The PDK used here is IHP SG13G2 with a modified .lib file: the timing, capacitance and power values were changed, while the .lef, .gds and wire RC files are unchanged. All results below are for the modified .lib, and differ from what the original PDK gives.

File: config.mk
export PLATFORM = ihp-sg13g2
export DESIGN_NAME = report_frame_streamer
export DESIGN_NICKNAME = d
export VERILOG_FILES = /design/src/rtl/report_frame_streamer.sv
export SDC_FILE = /design/constraint.sdc
export NUM_CORES = 1
export LEC_CHECK = 0
export BUFFER_PORTS_ARGS = -buffer_cell sg13g2_buf_1
export CAP_MARGIN = 30
export CELL_PAD_IN_SITES_DETAIL_PLACEMENT = 1
export CELL_PAD_IN_SITES_GLOBAL_PLACEMENT = 2
export CORE_UTILIZATION = 25
export CTS_BUF_LIST = sg13g2_buf_4 sg13g2_buf_8
export DETAILED_ROUTE_END_ITERATION = 10
export GPL_ROUTABILITY_DRIVEN = 0
export LIB_FILES = /design/modified/sg13g2_stdcell_typ_1p20V_25C.lib
export MAX_ROUTING_LAYER = Metal4
export PLACE_DENSITY_LB_ADDON = 0.1
export REMOVE_ABC_BUFFERS = 1
export SYNTH_ARGS = -nofsm -noshare
export SYNTH_HDL_FRONTEND = slang
export SYNTH_SLANG_ARGS = --single-unit
File: constraint.sdc
create_clock -name clk -period 2.45 [get_ports clk]
set_input_delay 0.1225 -clock clk [delete_from_list [all_inputs] [get_ports clk]]
set_output_delay 0.1225 -clock clk [all_outputs]
set_load 0.05 [all_outputs]
File: src/rtl/report_frame_streamer.sv
// Streams report BRAM records to the UART transmitter, one ASCII-framed line per record.
// Each frame is OPEN, the fields separated by SEP, then EOL; fields are sent MSB byte first.
module report_frame_streamer #(
  parameter int unsigned ADDR_W      = 8,
  parameter int unsigned NUM_FIELDS  = 3,
  parameter int unsigned FIELD_BYTES = 1,
  parameter logic [7:0]  OPEN_BYTE   = 8'h5B,
  parameter logic [7:0]  SEP_BYTE    = 8'h5C,
  parameter logic [7:0]  EOL_BYTE    = 8'h0A
) (
  input  logic                                clk,
  input  logic                                rst,
  input  logic                                start,
  input  logic                                stop,
  input  logic                                continuous,
  input  logic [ADDR_W-1:0]                   last_addr,
  output logic                                mem_en,
  output logic [ADDR_W-1:0]                   mem_addr,
  input  logic [NUM_FIELDS*FIELD_BYTES*8-1:0] mem_rdata,
  output logic                                tx_start,
  output logic [7:0]                          tx_data,
  input  logic                                tx_busy,
  output logic                                busy,
  output logic                                done,
  output logic [15:0]                         frame_count
);

  localparam int unsigned REC_W     = NUM_FIELDS * FIELD_BYTES * 8;
  localparam int unsigned FRAME_LEN = NUM_FIELDS * (FIELD_BYTES + 1) + 1;
  localparam int unsigned FRAME_W   = FRAME_LEN * 8;
  localparam int unsigned IDX_W     = $clog2(FRAME_LEN);

  typedef enum logic [2:0] {
    S_IDLE, S_READ, S_LATCH, S_SEND, S_ACK, S_DRAIN, S_NEXT, S_FINISH
  } state_t;

  state_t              state_q, state_d;
  logic [ADDR_W-1:0]   addr_q, addr_d;
  logic [ADDR_W-1:0]   last_q, last_d;
  logic [FRAME_W-1:0]  frame_q, frame_d, frame_c;
  logic [IDX_W-1:0]    idx_q, idx_d;
  logic                stop_q, stop_d;
  logic                mem_en_d;
  logic [ADDR_W-1:0]   mem_addr_d;
  logic                tx_start_d;
  logic [7:0]          tx_data_d;
  logic                busy_d;
  logic                done_d;
  logic [15:0]         count_d;

  // Whole frame image built from the record; it is shifted out from the top byte.
  always_comb begin
    frame_c = '0;
    frame_c[FRAME_W-1 -: 8] = OPEN_BYTE;
    for (int k = 0; k < NUM_FIELDS; k++) begin
      for (int j = 0; j < FIELD_BYTES; j++) begin
        frame_c[FRAME_W-1-8*(1+k*(FIELD_BYTES+1)+j) -: 8] =
          mem_rdata[REC_W-1-8*(k*FIELD_BYTES+j) -: 8];
      end
      frame_c[FRAME_W-1-8*(1+k*(FIELD_BYTES+1)+FIELD_BYTES) -: 8] =
        (k == NUM_FIELDS - 1) ? EOL_BYTE : SEP_BYTE;
    end
  end

  // Next-state and registered-output logic
  always_comb begin
    state_d    = state_q;
    addr_d     = addr_q;
    last_d     = last_q;
    frame_d    = frame_q;
    idx_d      = idx_q;
    stop_d     = stop_q;
    tx_start_d = 1'b0;
    tx_data_d  = tx_data;
    done_d     = 1'b0;
    count_d    = frame_count;

    if (state_q != S_IDLE && stop) stop_d = 1'b1;

    case (state_q)
      S_IDLE: begin
        stop_d = 1'b0;
        if (start) begin
          last_d  = last_addr;
          addr_d  = '0;
          state_d = (last_addr == '0) ? S_FINISH : S_READ;
        end
      end
      S_READ:  state_d = S_LATCH;
      S_LATCH: begin
        frame_d = frame_c;
        idx_d   = '0;
        state_d = S_SEND;
      end
      S_SEND: begin
        if (!tx_busy) begin
          tx_start_d = 1'b1;
          tx_data_d  = frame_q[FRAME_W-1 -: 8];
          state_d    = S_ACK;
        end
      end
      S_ACK: if (tx_busy) state_d = S_DRAIN;
      S_DRAIN: begin
        if (!tx_busy) begin
          if (idx_q != IDX_W'(FRAME_LEN - 1)) begin
            idx_d   = idx_q + IDX_W'(1);
            frame_d = {frame_q[FRAME_W-9:0], 8'h00};
            state_d = S_SEND;
          end else begin
            count_d = frame_count + 16'd1;
            state_d = S_NEXT;
          end
        end
      end
      S_NEXT: begin
        if (stop_q || stop) begin
          state_d = S_FINISH;
        end else if (({1'b0, addr_q} + (ADDR_W+1)'(1)) < {1'b0, last_q}) begin
          addr_d  = addr_q + ADDR_W'(1);
          state_d = S_READ;
        end else if (continuous) begin
          addr_d  = '0;
          state_d = S_READ;
        end else begin
          state_d = S_FINISH;
        end
      end
      S_FINISH: begin
        done_d  = 1'b1;
        stop_d  = 1'b0;
        state_d = S_IDLE;
      end
      default: state_d = S_IDLE;
    endcase

    mem_en_d   = (state_d == S_READ);
    mem_addr_d = mem_en_d ? addr_d : mem_addr;
    busy_d     = (state_d != S_IDLE);
  end

  always_ff @(posedge clk) begin
    if (rst) begin
      state_q     <= S_IDLE;
      addr_q      <= '0;
      last_q      <= '0;
      frame_q     <= '0;
      idx_q       <= '0;
      stop_q      <= 1'b0;
      mem_en      <= 1'b0;
      mem_addr    <= '0;
      tx_start    <= 1'b0;
      tx_data     <= '0;
      busy        <= 1'b0;
      done        <= 1'b0;
      frame_count <= '0;
    end else begin
      state_q     <= state_d;
      addr_q      <= addr_d;
      last_q      <= last_d;
      frame_q     <= frame_d;
      idx_q       <= idx_d;
      stop_q      <= stop_d;
      mem_en      <= mem_en_d;
      mem_addr    <= mem_addr_d;
      tx_start    <= tx_start_d;
      tx_data     <= tx_data_d;
      busy        <= busy_d;
      done        <= done_d;
      frame_count <= count_d;
    end
  end

endmodule

File: ihp-sg13g2_excerpts/config.mk
# Excerpt of ihp-sg13g2/config.mk
# The design's config.mk overrides what is set with ?=.
export DONT_USE_CELLS += \
sg13g2_lgcp_1 \
sg13g2_sighold \
sg13g2_slgcp_1 \
sg13g2_dfrbp_2
export IO_PLACER_V ?= Metal2
export IO_PLACER_H ?= Metal3
export MIN_ROUTING_LAYER    ?= Metal2
export MAX_ROUTING_LAYER    ?= Metal5
File: ihp-sg13g2_excerpts/tech.lef
# Excerpt of ihp-sg13g2/lef/sg13g2_tech.lef
LAYER Metal1
  TYPE ROUTING ;
  DIRECTION HORIZONTAL ;
  PITCH 0.42 ;
  WIDTH 0.16 ;
END Metal1
LAYER Metal2
  TYPE ROUTING ;
  DIRECTION VERTICAL ;
  PITCH 0.48 ;
  WIDTH 0.20 ;
END Metal2
LAYER Metal3
  TYPE ROUTING ;
  DIRECTION HORIZONTAL ;
  PITCH 0.42 ;
  WIDTH 0.20 ;
END Metal3
LAYER Metal4
  TYPE ROUTING ;
  DIRECTION VERTICAL ;
  PITCH 0.48 ;
  WIDTH 0.20 ;
END Metal4
LAYER Metal5
  TYPE ROUTING ;
  DIRECTION HORIZONTAL ;
  PITCH 0.42 ;
  WIDTH 0.20 ;
END Metal5
# Excerpt of ihp-sg13g2/lef/sg13g2_stdcell.lef
SITE CoreSite
  CLASS CORE ;
  SIZE 0.48 BY 3.78 ;
END CoreSite
File: ihp-sg13g2_excerpts/setRC.tcl
# Excerpt of ihp-sg13g2/setRC.tcl
# kohm/um and pF/um, for estimates until the routed wires are extracted.
set_layer_rc -layer Metal2 -resistance 2.53519E-03 -capacitance 1.69121E-04
set_layer_rc -layer Metal3 -resistance 1.54329E-03 -capacitance 1.82832E-04
set_layer_rc -layer Metal4 -resistance 6.31424E-04 -capacitance 1.66454E-04
set_layer_rc -layer Metal5 -resistance 6.84051E-04 -capacitance 8.57431E-05
set_wire_rc -signal -resistance 2.07259E-03 -capacitance 1.73072E-04
set_wire_rc -clock -resistance 2.48603E-03 -capacitance 1.44812E-04
File: ihp-sg13g2_excerpts/modified/cells.lib
/* Modified .lib (not the original IHP SG13G2 values) */
/* An excerpt, not the whole library; the values are the modified ones that the flow read. Cells:
   for some kinds of gate, the type with the most total area after synthesis. It also covers part of
   the worst setup path after layout. Some of that path's arcs have their delay table, with only the
   index points near the path's slews and loads. Where several tables fit an arc's edges, the
   slowest sets its delay; tables that set no delay on this path are left out. Further tables are
   examples, with their first few index points only. Everything else is left out. */
/* /design/modified/sg13g2_stdcell_typ_1p20V_25C.lib (modified) */
library (sg13g2_stdcell_typ_1p20V_25C) {
  delay_model : table_lookup;
  capacitive_load_unit (1,pf);
  leakage_power_unit : "1pW";
  time_unit : "1ns";
  voltage_unit : "1V";
  input_threshold_pct_fall : 50;
  input_threshold_pct_rise : 50;
  nom_voltage : 1.2;
  output_threshold_pct_fall : 50;
  output_threshold_pct_rise : 50;
  slew_lower_threshold_pct_fall : 20;
  slew_lower_threshold_pct_rise : 20;
  slew_upper_threshold_pct_fall : 80;
  slew_upper_threshold_pct_rise : 80;
  power_lut_template (POWER_7x7ds1) {
    variable_1 : input_transition_time;
    variable_2 : total_output_net_capacitance;
  }
  lu_table_template (TIMING_DELAY_7x7ds1) {
    variable_1 : input_net_transition;
    variable_2 : total_output_net_capacitance;
  }
  power_lut_template (passive_POWER_7x1ds1) {
    variable_1 : input_transition_time;
  }
  cell (sg13g2_a21o_1) {
    area : 12.7008;
    pin (X) {
      direction : "output";
      function : "((A1*A2)+B1)";
      timing () {
        related_pin : "A1";
        timing_sense : positive_unate;
        timing_type : combinational;
        when : "!B1";
        cell_rise (TIMING_DELAY_7x7ds1) {
          index_1 ("0.0966, 0.174");
          index_2 ("0.001, 0.0234");
          values ( \
            "0.0886487, 0.142469", \
            "0.107971, 0.162645" \
          );
        }
      }
    }
    pin (A1) {
      direction : "input";
      capacitance : 0.00279911;
      rise_capacitance : 0.00279128;
      fall_capacitance : 0.00280695;
    }
    pin (A2) {
      direction : "input";
      capacitance : 0.00289156;
      rise_capacitance : 0.00293693;
      fall_capacitance : 0.00284618;
    }
    pin (B1) {
      direction : "input";
      capacitance : 0.00271058;
      rise_capacitance : 0.00277684;
      fall_capacitance : 0.00264433;
    }
  }
  cell (sg13g2_a21oi_1) {
    area : 9.072;
    cell_leakage_power : 80.1339;
    pin (Y) {
      direction : "output";
      function : "!((A1*A2)+B1)";
    }
    pin (A1) {
      direction : "input";
      capacitance : 0.00310434;
      rise_capacitance : 0.0030755;
      fall_capacitance : 0.00313318;
    }
    pin (A2) {
      direction : "input";
      capacitance : 0.00314097;
      rise_capacitance : 0.00318869;
      fall_capacitance : 0.00309325;
    }
    pin (B1) {
      direction : "input";
      capacitance : 0.00296464;
      rise_capacitance : 0.00303726;
      fall_capacitance : 0.00289202;
    }
  }
  cell (sg13g2_and3_1) {
    area : 12.7008;
    cell_leakage_power : 196.527;
    pin (X) {
      direction : "output";
      function : "(A*B*C)";
      timing () {
        related_pin : "A";
        timing_sense : positive_unate;
        timing_type : combinational;
        cell_rise (TIMING_DELAY_7x7ds1) {
          index_1 ("0.0186, 0.0966");
          index_2 ("0.001, 0.0234, 0.039");
          values ( \
            "0.0593343, 0.109235, 0.138251", \
            "0.080322, 0.13056, 0.159766" \
          );
        }
      }
    }
    pin (A) {
      direction : "input";
      capacitance : 0.00311894;
      rise_capacitance : 0.00311018;
      fall_capacitance : 0.00312768;
    }
    pin (B) {
      direction : "input";
      capacitance : 0.00309272;
      rise_capacitance : 0.00314453;
      fall_capacitance : 0.00304092;
    }
    pin (C) {
      direction : "input";
      capacitance : 0.00310265;
      rise_capacitance : 0.00316923;
      fall_capacitance : 0.00303607;
    }
  }
  cell (sg13g2_buf_1) {
    area : 7.2576;
    cell_leakage_power : 156.65;
    pin (X) {
      direction : "output";
      function : "A";
      timing () {
        related_pin : "A";
        timing_sense : positive_unate;
        timing_type : combinational;
        cell_rise (TIMING_DELAY_7x7ds1) {
          index_1 ("0.0186, 0.0966, 0.174");
          index_2 ("0.001, 0.0234");
          values ( \
            "0.0352876, 0.0818736", \
            "0.0589118, 0.105952", \
            "0.0736895, 0.121253" \
          );
        }
      }
    }
    pin (A) {
      direction : "input";
      capacitance : 0.00251236;
      rise_capacitance : 0.00254493;
      fall_capacitance : 0.0024798;
    }
  }
  cell (sg13g2_dfrbpq_1) {
    area : 48.9888;
    cell_leakage_power : 387.992;
    pin (Q) {
      direction : "output";
      function : "IQ";
      timing () {
        related_pin : "CLK";
        timing_sense : non_unate;
        timing_type : rising_edge;
        cell_rise (TIMING_DELAY_7x7ds1) {
          index_1 ("0.0186, 0.0966");
          index_2 ("0.0234, 0.039, 0.0648");
          values ( \
            "0.148443, 0.177464, 0.225617", \
            "0.174, 0.2031, 0.251013" \
          );
        }
      }
    }
    pin (CLK) {
      direction : "input";
      capacitance : 0.0025758;
      rise_capacitance : 0.0027615;
      fall_capacitance : 0.00235916;
      internal_power () {
        rise_power (passive_POWER_7x1ds1) {
          index_1 ("0.0186, 0.0966, 0.174");
          values ( \
            "0.0117096, 0.0113001, 0.0113281" \
          );
        }
      }
    }
    pin (D) {
      direction : "input";
      capacitance : 0.00132025;
      rise_capacitance : 0.00131086;
      fall_capacitance : 0.00132964;
    }
    pin (RESET_B) {
      direction : "input";
      capacitance : 0.00473059;
      rise_capacitance : 0.00473983;
      fall_capacitance : 0.00472289;
    }
    ff (IQ,IQN) {
      clear : "RESET_B'";
      clocked_on : "CLK";
      next_state : "D";
    }
  }
  cell (sg13g2_inv_1) {
    area : 5.4432;
    cell_leakage_power : 82.5342;
    pin (Y) {
      direction : "output";
      function : "!(A)";
      timing () {
        related_pin : "A";
        timing_sense : negative_unate;
        timing_type : combinational;
        cell_rise (TIMING_DELAY_7x7ds1) {
          index_1 ("0.0186, 0.0966");
          index_2 ("0.001, 0.0234, 0.039");
          values ( \
            "0.0160405, 0.0662196, 0.0999469", \
            "0.0310701, 0.0993556, 0.134427" \
          );
        }
      }
    }
    pin (A) {
      direction : "input";
      capacitance : 0.00329757;
      rise_capacitance : 0.00335708;
      fall_capacitance : 0.00323807;
    }
  }
  cell (sg13g2_mux2_1) {
    area : 18.144;
    cell_leakage_power : 216.778;
    pin (X) {
      direction : "output";
      function : "(!S*A0)+(S*A1)";
      timing () {
        related_pin : "A0";
        timing_sense : positive_unate;
        timing_type : combinational;
        cell_rise (TIMING_DELAY_7x7ds1) {
          index_1 ("0.0186, 0.0966");
          index_2 ("0.001, 0.0234");
          values ( \
            "0.0777625, 0.147273", \
            "0.112718, 0.182556" \
          );
        }
      }
    }
    pin (A0) {
      direction : "input";
      capacitance : 0.00266933;
      rise_capacitance : 0.00271009;
      fall_capacitance : 0.00262856;
    }
    pin (A1) {
      direction : "input";
      capacitance : 0.00276923;
      rise_capacitance : 0.00280982;
      fall_capacitance : 0.00272863;
    }
    pin (S) {
      direction : "input";
      capacitance : 0.0048483;
      rise_capacitance : 0.00489273;
      fall_capacitance : 0.00480387;
    }
  }
  cell (sg13g2_nand2_1) {
    area : 7.2576;
    cell_leakage_power : 64.9965;
    pin (Y) {
      direction : "output";
      function : "!(A*B)";
      internal_power () {
        related_pin : "B";
        rise_power (POWER_7x7ds1) {
          index_1 ("0.0186, 0.0966");
          index_2 ("0.001, 0.0234");
          values ( \
            "0.00251278, 0.00270283", \
            "0.00231626, 0.00252747" \
          );
        }
      }
    }
    pin (A) {
      direction : "input";
      capacitance : 0.0024819;
      rise_capacitance : 0.00251777;
      fall_capacitance : 0.00244603;
    }
    pin (B) {
      direction : "input";
      capacitance : 0.00256118;
      rise_capacitance : 0.00266259;
      fall_capacitance : 0.00245977;
    }
  }
  cell (sg13g2_nand4_1) {
    area : 10.8864;
    pin (Y) {
      direction : "output";
      function : "!(A*B*C*D)";
      timing () {
        related_pin : "B";
        timing_sense : negative_unate;
        timing_type : combinational;
        cell_fall (TIMING_DELAY_7x7ds1) {
          index_1 ("0.0186, 0.0966, 0.174");
          index_2 ("0.0234, 0.039, 0.0648");
          values ( \
            "0.129583, 0.193197, 0.29843", \
            "0.146237, 0.210163, 0.31579", \
            "0.162029, 0.226425, 0.33197" \
          );
        }
      }
    }
    pin (A) {
      direction : "input";
      capacitance : 0.00246909;
      rise_capacitance : 0.00249612;
      fall_capacitance : 0.00244204;
    }
    pin (B) {
      direction : "input";
      capacitance : 0.00258889;
      rise_capacitance : 0.002672;
      fall_capacitance : 0.00250577;
    }
    pin (C) {
      direction : "input";
      capacitance : 0.002605;
      rise_capacitance : 0.00269904;
      fall_capacitance : 0.00251096;
    }
    pin (D) {
      direction : "input";
      capacitance : 0.00257943;
      rise_capacitance : 0.00268429;
      fall_capacitance : 0.00247458;
    }
  }
  cell (sg13g2_nor2_1) {
    area : 7.2576;
    cell_leakage_power : 87.8989;
    pin (Y) {
      direction : "output";
      function : "!(A+B)";
      timing () {
        related_pin : "A";
        timing_sense : negative_unate;
        timing_type : combinational;
        cell_rise (TIMING_DELAY_7x7ds1) {
          index_1 ("0.0186, 0.0966");
          index_2 ("0.001, 0.0234");
          values ( \
            "0.0243298, 0.100292", \
            "0.0380541, 0.118343" \
          );
        }
      }
      internal_power () {
        related_pin : "B";
        rise_power (POWER_7x7ds1) {
          index_1 ("0.0186, 0.0966, 0.174");
          index_2 ("0.001, 0.0234");
          values ( \
            "0.00191086, 0.00226826", \
            "0.0018395, 0.00205158", \
            "0.00197131, 0.00203266" \
          );
        }
      }
    }
    pin (A) {
      direction : "input";
      capacitance : 0.00304068;
      rise_capacitance : 0.00301218;
      fall_capacitance : 0.00306918;
    }
    pin (B) {
      direction : "input";
      capacitance : 0.00291906;
      rise_capacitance : 0.00299277;
      fall_capacitance : 0.00284534;
    }
  }
  cell (sg13g2_o21ai_1) {
    area : 9.072;
    cell_leakage_power : 82.316;
    pin (Y) {
      direction : "output";
      function : "!((A1+A2)*B1)";
      timing () {
        related_pin : "A1";
        timing_sense : negative_unate;
        timing_type : combinational;
        cell_rise (TIMING_DELAY_7x7ds1) {
          index_1 ("0.0966, 0.174, 0.3294");
          index_2 ("0.001, 0.0234");
          values ( \
            "0.08486, 0.227868", \
            "0.101357, 0.252551", \
            "0.12476, 0.297724" \
          );
        }
      }
    }
    pin (A1) {
      direction : "input";
      capacitance : 0.00431558;
      rise_capacitance : 0.00443415;
      fall_capacitance : 0.00419702;
    }
    pin (A2) {
      direction : "input";
      capacitance : 0.00427597;
      rise_capacitance : 0.00451525;
      fall_capacitance : 0.00403668;
    }
    pin (B1) {
      direction : "input";
      capacitance : 0.00410833;
      rise_capacitance : 0.00422351;
      fall_capacitance : 0.00399314;
    }
  }
  cell (sg13g2_or3_2) {
    area : 14.5152;
    cell_leakage_power : 119.269;
    pin (X) {
      direction : "output";
      function : "(A+B+C)";
    }
    pin (A) {
      direction : "input";
      capacitance : 0.00268912;
      rise_capacitance : 0.00269774;
      fall_capacitance : 0.00268049;
    }
    pin (B) {
      direction : "input";
      capacitance : 0.0026224;
      rise_capacitance : 0.00265858;
      fall_capacitance : 0.00258622;
    }
    pin (C) {
      direction : "input";
      capacitance : 0.00249258;
      rise_capacitance : 0.0025948;
      fall_capacitance : 0.00239036;
    }
  }
  cell (sg13g2_or4_2) {
    area : 16.3296;
    pin (X) {
      direction : "output";
      function : "(A+B+C+D)";
      timing () {
        related_pin : "B";
        timing_sense : positive_unate;
        timing_type : combinational;
        cell_rise (TIMING_DELAY_7x7ds1) {
          index_1 ("0.0966, 0.174, 0.3294");
          index_2 ("0.001, 0.0468, 0.078");
          values ( \
            "0.0688269, 0.111486, 0.136558", \
            "0.0868994, 0.130629, 0.155612", \
            "0.113787, 0.160049, 0.185105" \
          );
        }
      }
    }
    pin (A) {
      direction : "input";
      capacitance : 0.00267064;
      rise_capacitance : 0.00268174;
      fall_capacitance : 0.00265952;
    }
    pin (B) {
      direction : "input";
      capacitance : 0.00259494;
      rise_capacitance : 0.00262833;
      fall_capacitance : 0.00256154;
    }
    pin (C) {
      direction : "input";
      capacitance : 0.00256204;
      rise_capacitance : 0.00261271;
      fall_capacitance : 0.00251137;
    }
    pin (D) {
      direction : "input";
      capacitance : 0.00247318;
      rise_capacitance : 0.00258252;
      fall_capacitance : 0.00236386;
    }
  }
  cell (sg13g2_tiehi) {
    area : 7.2576;
    cell_leakage_power : 41.8076;
    pin (L_HI) {
      direction : "output";
      function : "1";
    }
  }
  cell (sg13g2_xor2_1) {
    area : 14.5152;
    cell_leakage_power : 175.576;
    pin (X) {
      direction : "output";
      function : "(A^B)";
      timing () {
        related_pin : "A";
        timing_sense : non_unate;
        timing_type : combinational;
        cell_rise (TIMING_DELAY_7x7ds1) {
          index_1 ("0.0186, 0.0966");
          index_2 ("0.001, 0.0234");
          values ( \
            "0.0399338, 0.129654", \
            "0.0593909, 0.152162" \
          );
        }
      }
    }
    pin (A) {
      direction : "input";
      capacitance : 0.00637725;
      rise_capacitance : 0.00645315;
      fall_capacitance : 0.00630134;
    }
    pin (B) {
      direction : "input";
      capacitance : 0.00570053;
      rise_capacitance : 0.00579061;
      fall_capacitance : 0.00561044;
    }
  }
}
# results with the modified .lib
-- Word-level counts from Yosys, hierarchy flattened
Index checks and enable logic that the tools add are counted.
- add/sub/neg operators: 4
- multiply operators: 0
- div/mod/pow operators: 0
- $lt $le $gt $ge: 1
- equality and inequality tests: 11
- shift-type cells: 0
- mux-type cells: 23
- bitwise logic cells: 3
- reduce and logical (&&, ||, !) cells: 13
- operator list (cell ; count):
    56-bit two-way mux ; 2
    56-bit one-hot mux with 2 select lines ; 1
    3-bit two-way mux ; 11
    8-bit two-way mux ; 4
    3-bit one-hot mux with 8 select lines ; 1
    16-bit by 1-bit adder with 16-bit output, second input constant ; 1
    8-bit one-hot mux with 2 select lines ; 1
    3-bit == test, second input constant ; 4
    8-bit by 1-bit adder with 9-bit output, second input constant ; 1
    9-bit by 8-bit < comparator with 1-bit output ; 1
    8-bit by 1-bit adder with 8-bit output, second input constant ; 1
    8-bit logical NOT ; 1
    3-bit by 1-bit == test with 1-bit output, second input constant ; 2
    3-bit by 2-bit == test with 1-bit output, second input constant ; 2
    3-bit one-hot mux with 2 select lines ; 1
    3-bit AND reduction ; 2
    3-bit nonzero test ; 2
    2-bit inequality test, second input constant ; 2
    2-bit AND reduction ; 2
    3-bit by 1-bit adder with 3-bit output, second input constant ; 1
    3-bit logical NOT ; 1
    3-bit inequality test, second input constant ; 1
    1-bit inverter ; 3
    3-bit OR reduction ; 1
    other kinds (5) ; 6
- register bits after elaboration: 115
- latch bits: 0
- RAM bits: 0
- ROM bits: 0
- input port bits: 38
- output and inout bits: 36
- word-level logic and storage cells: 68
- memories kept: 0

-- Logic depth before layout (Yosys ltp)
- depth in word-level cells: 6
- depth in mapped cells: 11
- mapped depth without buffers: 8

-- Worst setup path before layout
Ideal clock, no wire load.
- kind: flip-flop to flip-flop
- start: reg addr_q[2]
- end: reg addr_q[0]
- library setup time: 77 ps
- data arrival time: 940 ps
- path slack: 1433 ps
- stages on the path, launching flop included: 11
- path buffers: 2
- cell sequence: dfrbpq_1 > buf_16 > nand4_1 > buf_4 > or3_2 > a21o_1 > o21ai_1 > a221oi_1 > or4_2 > a21oi_2 > a21o_1
- cells in the longest elaborated chain, start to end: 5
- ends and longest elaborated chain (element ; line ; RTL):
    start: declaration ; 38 ; logic [ADDR_W-1:0] addr_q, addr_d;
    start signal: assignment ; 158 ; addr_q <= addr_d;
    8-bit by 1-bit adder with 9-bit output ; 118 ; end else if (({1'b0, addr_q} + (ADDR_W+1)'(1)) < {1'b0, last_q}) begin
    9-bit by 8-bit < comparator with 1-bit output ; 118 ;
    8-bit two-way mux ; 118 ;
    8-bit two-way mux ; 116 ; if (stop_q || stop) begin
    8-bit one-hot mux with 2 select lines ; 80 ; case (state_q)
Every way passes these cells.
A chain may end at the register's enable or synchronous reset.

-- Worst setup path after layout
- start: reg addr_q[0]
- end: reg addr_q[0]
- cells in the longest elaborated chain, start to end: 5
- elaborated cells between the ends (all ways): 8
- ends and longest elaborated chain (element ; line):
    8-bit by 1-bit adder with 9-bit output ; 118
    9-bit by 8-bit < comparator with 1-bit output ; 118
    8-bit two-way mux ; 118
    8-bit two-way mux ; 116
    8-bit one-hot mux with 2 select lines * ; 80
Every way passes the cells marked *; elsewhere a longest branch is shown, timed or not.

-- Cells and area after synthesis, for the excerpt's cell types
- cells by type (cell ; count ; area (um^2)):
    dfrbpq_1 ; 108 ; 5290.8
    nor2_1 ; 69 ; 500.8
    nand2_1 ; 58 ; 420.9
    a21oi_1 ; 45 ; 408.2
    a21o_1 ; 20 ; 254.0
    and3_1 ; 18 ; 228.6
    buf_1 ; 30 ; 217.7
    xor2_1 ; 12 ; 174.2
    o21ai_1 ; 8 ; 72.6
    nand4_1 ; 6 ; 65.3
    inv_1 ; 9 ; 49.0
    or3_2 ; 3 ; 43.5
    or4_2 ; 2 ; 32.7
    mux2_1 ; 1 ; 18.1
    tiehi ; 1 ; 7.3
    other types (23) ; 150 ; 1803.3
    total ; 540 ; 9587.1

-- Cell delays on the worst setup path of the routed design
Loads are pin plus wire capacitance. Wire resistance can move a delay away from a plain table lookup.
- kind: flip-flop to flip-flop
- clock arrival at the launching flip-flop: 0.1619 ns
- arcs (cell ; arc ; transitions ; input wire delay (ns) ; input slew (ns) ; fanout ; load capacitance (pF) ; cell delay (ns)):
    dfrbpq_1 ; CLK -> Q ; rise -> rise ; 0.0000 ; 0.0220 ; 6 ; 0.0278 ; 0.1575
    nand4_1 ; B -> Y ; rise -> fall ; 0.0004 ; 0.0792 ; 7 ; 0.0358 ; 0.1926
    o21ai_1 ; A1 -> Y ; fall -> rise ; 0.0007 ; 0.2128 ; 3 ; 0.0120 ; 0.1838
    a21o_1 ; A1 -> X ; rise -> rise ; 0.0001 ; 0.1444 ; 1 ; 0.0052 ; 0.1107
    o21ai_1 ; B1 -> Y ; rise -> fall ; 0.0000 ; 0.0293 ; 1 ; 0.0039 ; 0.0411
    a221oi_1 ; A2 -> Y ; fall -> rise ; 0.0000 ; 0.0406 ; 2 ; 0.0093 ; 0.1528
    or4_2 ; B -> X ; rise -> rise ; 0.0001 ; 0.1360 ; 3 ; 0.0184 ; 0.0944
    a21oi_2 ; A2 -> Y ; rise -> fall ; 0.0001 ; 0.0305 ; 8 ; 0.0390 ; 0.0956
    a21o_1 ; A2 -> X ; fall -> fall ; 0.0014 ; 0.1102 ; 1 ; 0.0031 ; 0.1077
- data arrival time: 1.3010 ns
- required time: 2.5364 ns
- path slack: 1.2354 ns

# results with the modified .lib
==> reports/qor.txt <==
CTS Sinks - 108
pin count of the biggest net entering global routing - 17
initial antenna violation count - 0
reg2reg path depth - 8
first-pass GRT wire length - 31300 um
CTS H-tree depth - 4
fin nets - 781
failing checks - fanout limit
Clock Skews - 2.77 ps
Area contributors post-synth - dfrbpq_1, nor2_1, nand2_1
detailed-route wire length per cell - 26.4 um
Setup WS post-layout - 1240 ps
clock tree buffer depth - 2
post-CTS setup buffers - 0
chip height - 231 um
Worst-Skew Late Latency - 160 ps
CTS root buf - buf_8
RSZ-0062 raised after global routing - false
Max FO, Critical Path - 8
I/O Buffers - 73
FF/Latch Area - 5290 sq um
Worst Setup SP - addr_q[0]$_SDFF_PP0_
status - finished, violations left
synth-to-layout area growth - 16.3%
commonest cells after routing, fill and taps aside - buf_1, dfrbpq_1, tiehi
ant diodes - 0
Routed Antenna Nets - 0
final worst-path cycle share - 0.496
layout cell share with drive strength beyond 1 - 0.0389
drt first pass iters - 4
Slew @ Worst Pin - 242 ps
Crit Path Class - reg -> reg
CTS tree - built
synthesized cell area - 9590 sq um
die span in x - 231 um
Seq/Total Area, Yosys - 0.552
Final HPWL DP - 15500 um
final critical-path required period - 1210 ps
Critical Path RT - 2540 ps
vias in the first global route - 4721
Worst EP arrival - 1300 ps
Crit Reg-Reg Startpoint - addr_q[0]$_SDFF_PP0_
pwr dens - 351 nW/um^2
Initial Util - 0.255
footprint of the multi-input gates - 3730 sq um
Routed WL - 19700 um
Rows - 51
# hold bufs at CTS - 0
Via density - 5.54
Lkg Pwr - 1200 nW
setup violators final - 0
worst vdd ir - 5680 uV
Worst-path clk slew - 20 ps
total gr overflow - 0
Crit. End Element - register
n_taps - 0
max-cap violations - 0
fmax - 0.823 GHz
dpl ws - 1230 ps
Synth Register Bits - 108
post-CTS resize count - 0
CP startpoint kind - register
post-synth top area share - 0.552
DRT iter0 DRCs - 164
All-Layer GR Usage - 0.0705
Final Hold Viols - 0
Core ar. - 37700 sq um
Synth Warn # - 1
CTS buffer count - 17
Max Slew Vio Count - 0
syn_area_per_cell - 17.8 sq um
vias - 4129
setup TNS - 0 ps
die area - 53300 sq um
synth unique cells - 38
DRC Markers - 0
Synth area leader - dfrbpq_1
Min-Delay Path Class - in -> reg
R2R Path End - addr_q[0]$_SDFF_PP0_
Post-Synthesis Cells - 540
prevailing post-synth register cell - dfrbpq_1
Slew HR - 0.904
CP endpoint - addr_q[0]$_SDFF_PP0_
setup slack, reg-to-reg - 1240 ps
most common cell after layout, fill and taps aside - buf_1
pins over their fanout limit - 1
Fillers - 2770
Ports - 74
[critical path: stages (launching register included)]
cell and delay, ps:
dfrbpq_1 160, nand4_1 190, o21ai_1 180, a21o_1 110, o21ai_1 40, a221oi_1 150
or4_2 90, a21oi_2 100, a21o_1 110
[stage by stage]
| stage | util | hold WS (ps) | cell area, sq um | std cells | total power [mW] |
|---|---|---|---|---|---|
| final | 0.296 | 74.7 | 11200 | 745 | 3.92 |
| after detailed placement | 0.285 | 182 | 10700 | 724 | 2.89 |
| after floorplan | - | 157 | 9850 | 603 | 2.79 |
| after CTS | 0.296 | 55.0 | 11200 | 745 | 3.97 |
| after global routing | 0.296 | 47.2 | 11200 | 745 | 4.07 |
| after global placement | 0.285 | 180 | 10700 | 724 | 2.89 |
[per-layer routing]
layer   routed length (um)  vias to the layer above  part of all wire  GRT usage
Metal4                   0                        0                 0          0
Metal5                   0                        -                 0          -
Metal2               10800                     1871              0.55      0.125
Metal1                   -                     2258                 -          -
Metal3                8910                        0              0.45     0.0828
[kinds of logic after synthesis]
| family | share of synthesized area |
|---|---|
| other | 0.000757 |
| buffers and inverters | 0.0585 |
| xor gates and xnor gates | 0.0348 |
| muxes | 0.00189 |
| AOI/OAI and AO/OA | 0.118 |
| and+or+nand+nor | 0.234 |
| DFF | 0.552 |
[registers in the layout (all words and copies together) (netlist names), 3 cells and up]
register / cells
tx_data: 8
frame_q: 49
idx_q: 3
state_q: 3
addr_q: 8
last_q: 8
frame_count: 16
mem_addr: 8
[layout make-up]
| type | instances | share of cell area |
|---|---|---|
| clock buffer | 17 | 0.0360 |
| clock inverter | 4 | 0.00195 |
| sequential | 108 | 0.474 |
| inverter | 9 | 0.00439 |
| tie | 108 | 0.0703 |
| multi-input combinational | 378 | 0.334 |
| timing repair buffer | 121 | 0.0787 |
[report_power, final]
part           total [mW]  internal (mW)  switching [mW]
Sequential           2.64           2.62          0.0243
Combinational       0.227         0.0796           0.147
Clock                1.05          0.605           0.440
Total                3.92           3.31           0.612
[worst min path at each step]
| stage | start | end | cells past startpoint |
|---|---|---|---|
| 5_1_grt | last_addr[1] | last_q[1]$_SDFFE_PP0P_ | 3 |
| 2_1_floorplan | rst | frame_count[0]$_SDFFE_PP0P_ | 1 |
| 3_3_place_gp | frame_q[50]$_SDFFE_PP0P_ | frame_q[50]$_SDFFE_PP0P_ | 2 |
| 4_1_cts | last_addr[1] | last_q[1]$_SDFFE_PP0P_ | 3 |
| 6_report | last_addr[3] | last_q[3]$_SDFFE_PP0P_ | 3 |
| 3_5_place_dp | frame_q[53]$_SDFFE_PP0P_ | tx_data[5]$_SDFFE_PP0P_ | 2 |
[synthesized netlist by cell type, types with 7 or more instances]
cell type	n
o21ai_1	8
and3_1	18
buf_1	30
dfrbpq_1	108
inv_1	9
nor2b_1	10
nand3_1	19
nand2_1	58
a21oi_1	45
nor2_1	69
xor2_1	12
a221oi_1	21
nor3_1	38
and2_1	7
xnor2_1	11
a21o_1	20
Note: power is estimated with default switching activity, not from simulation.
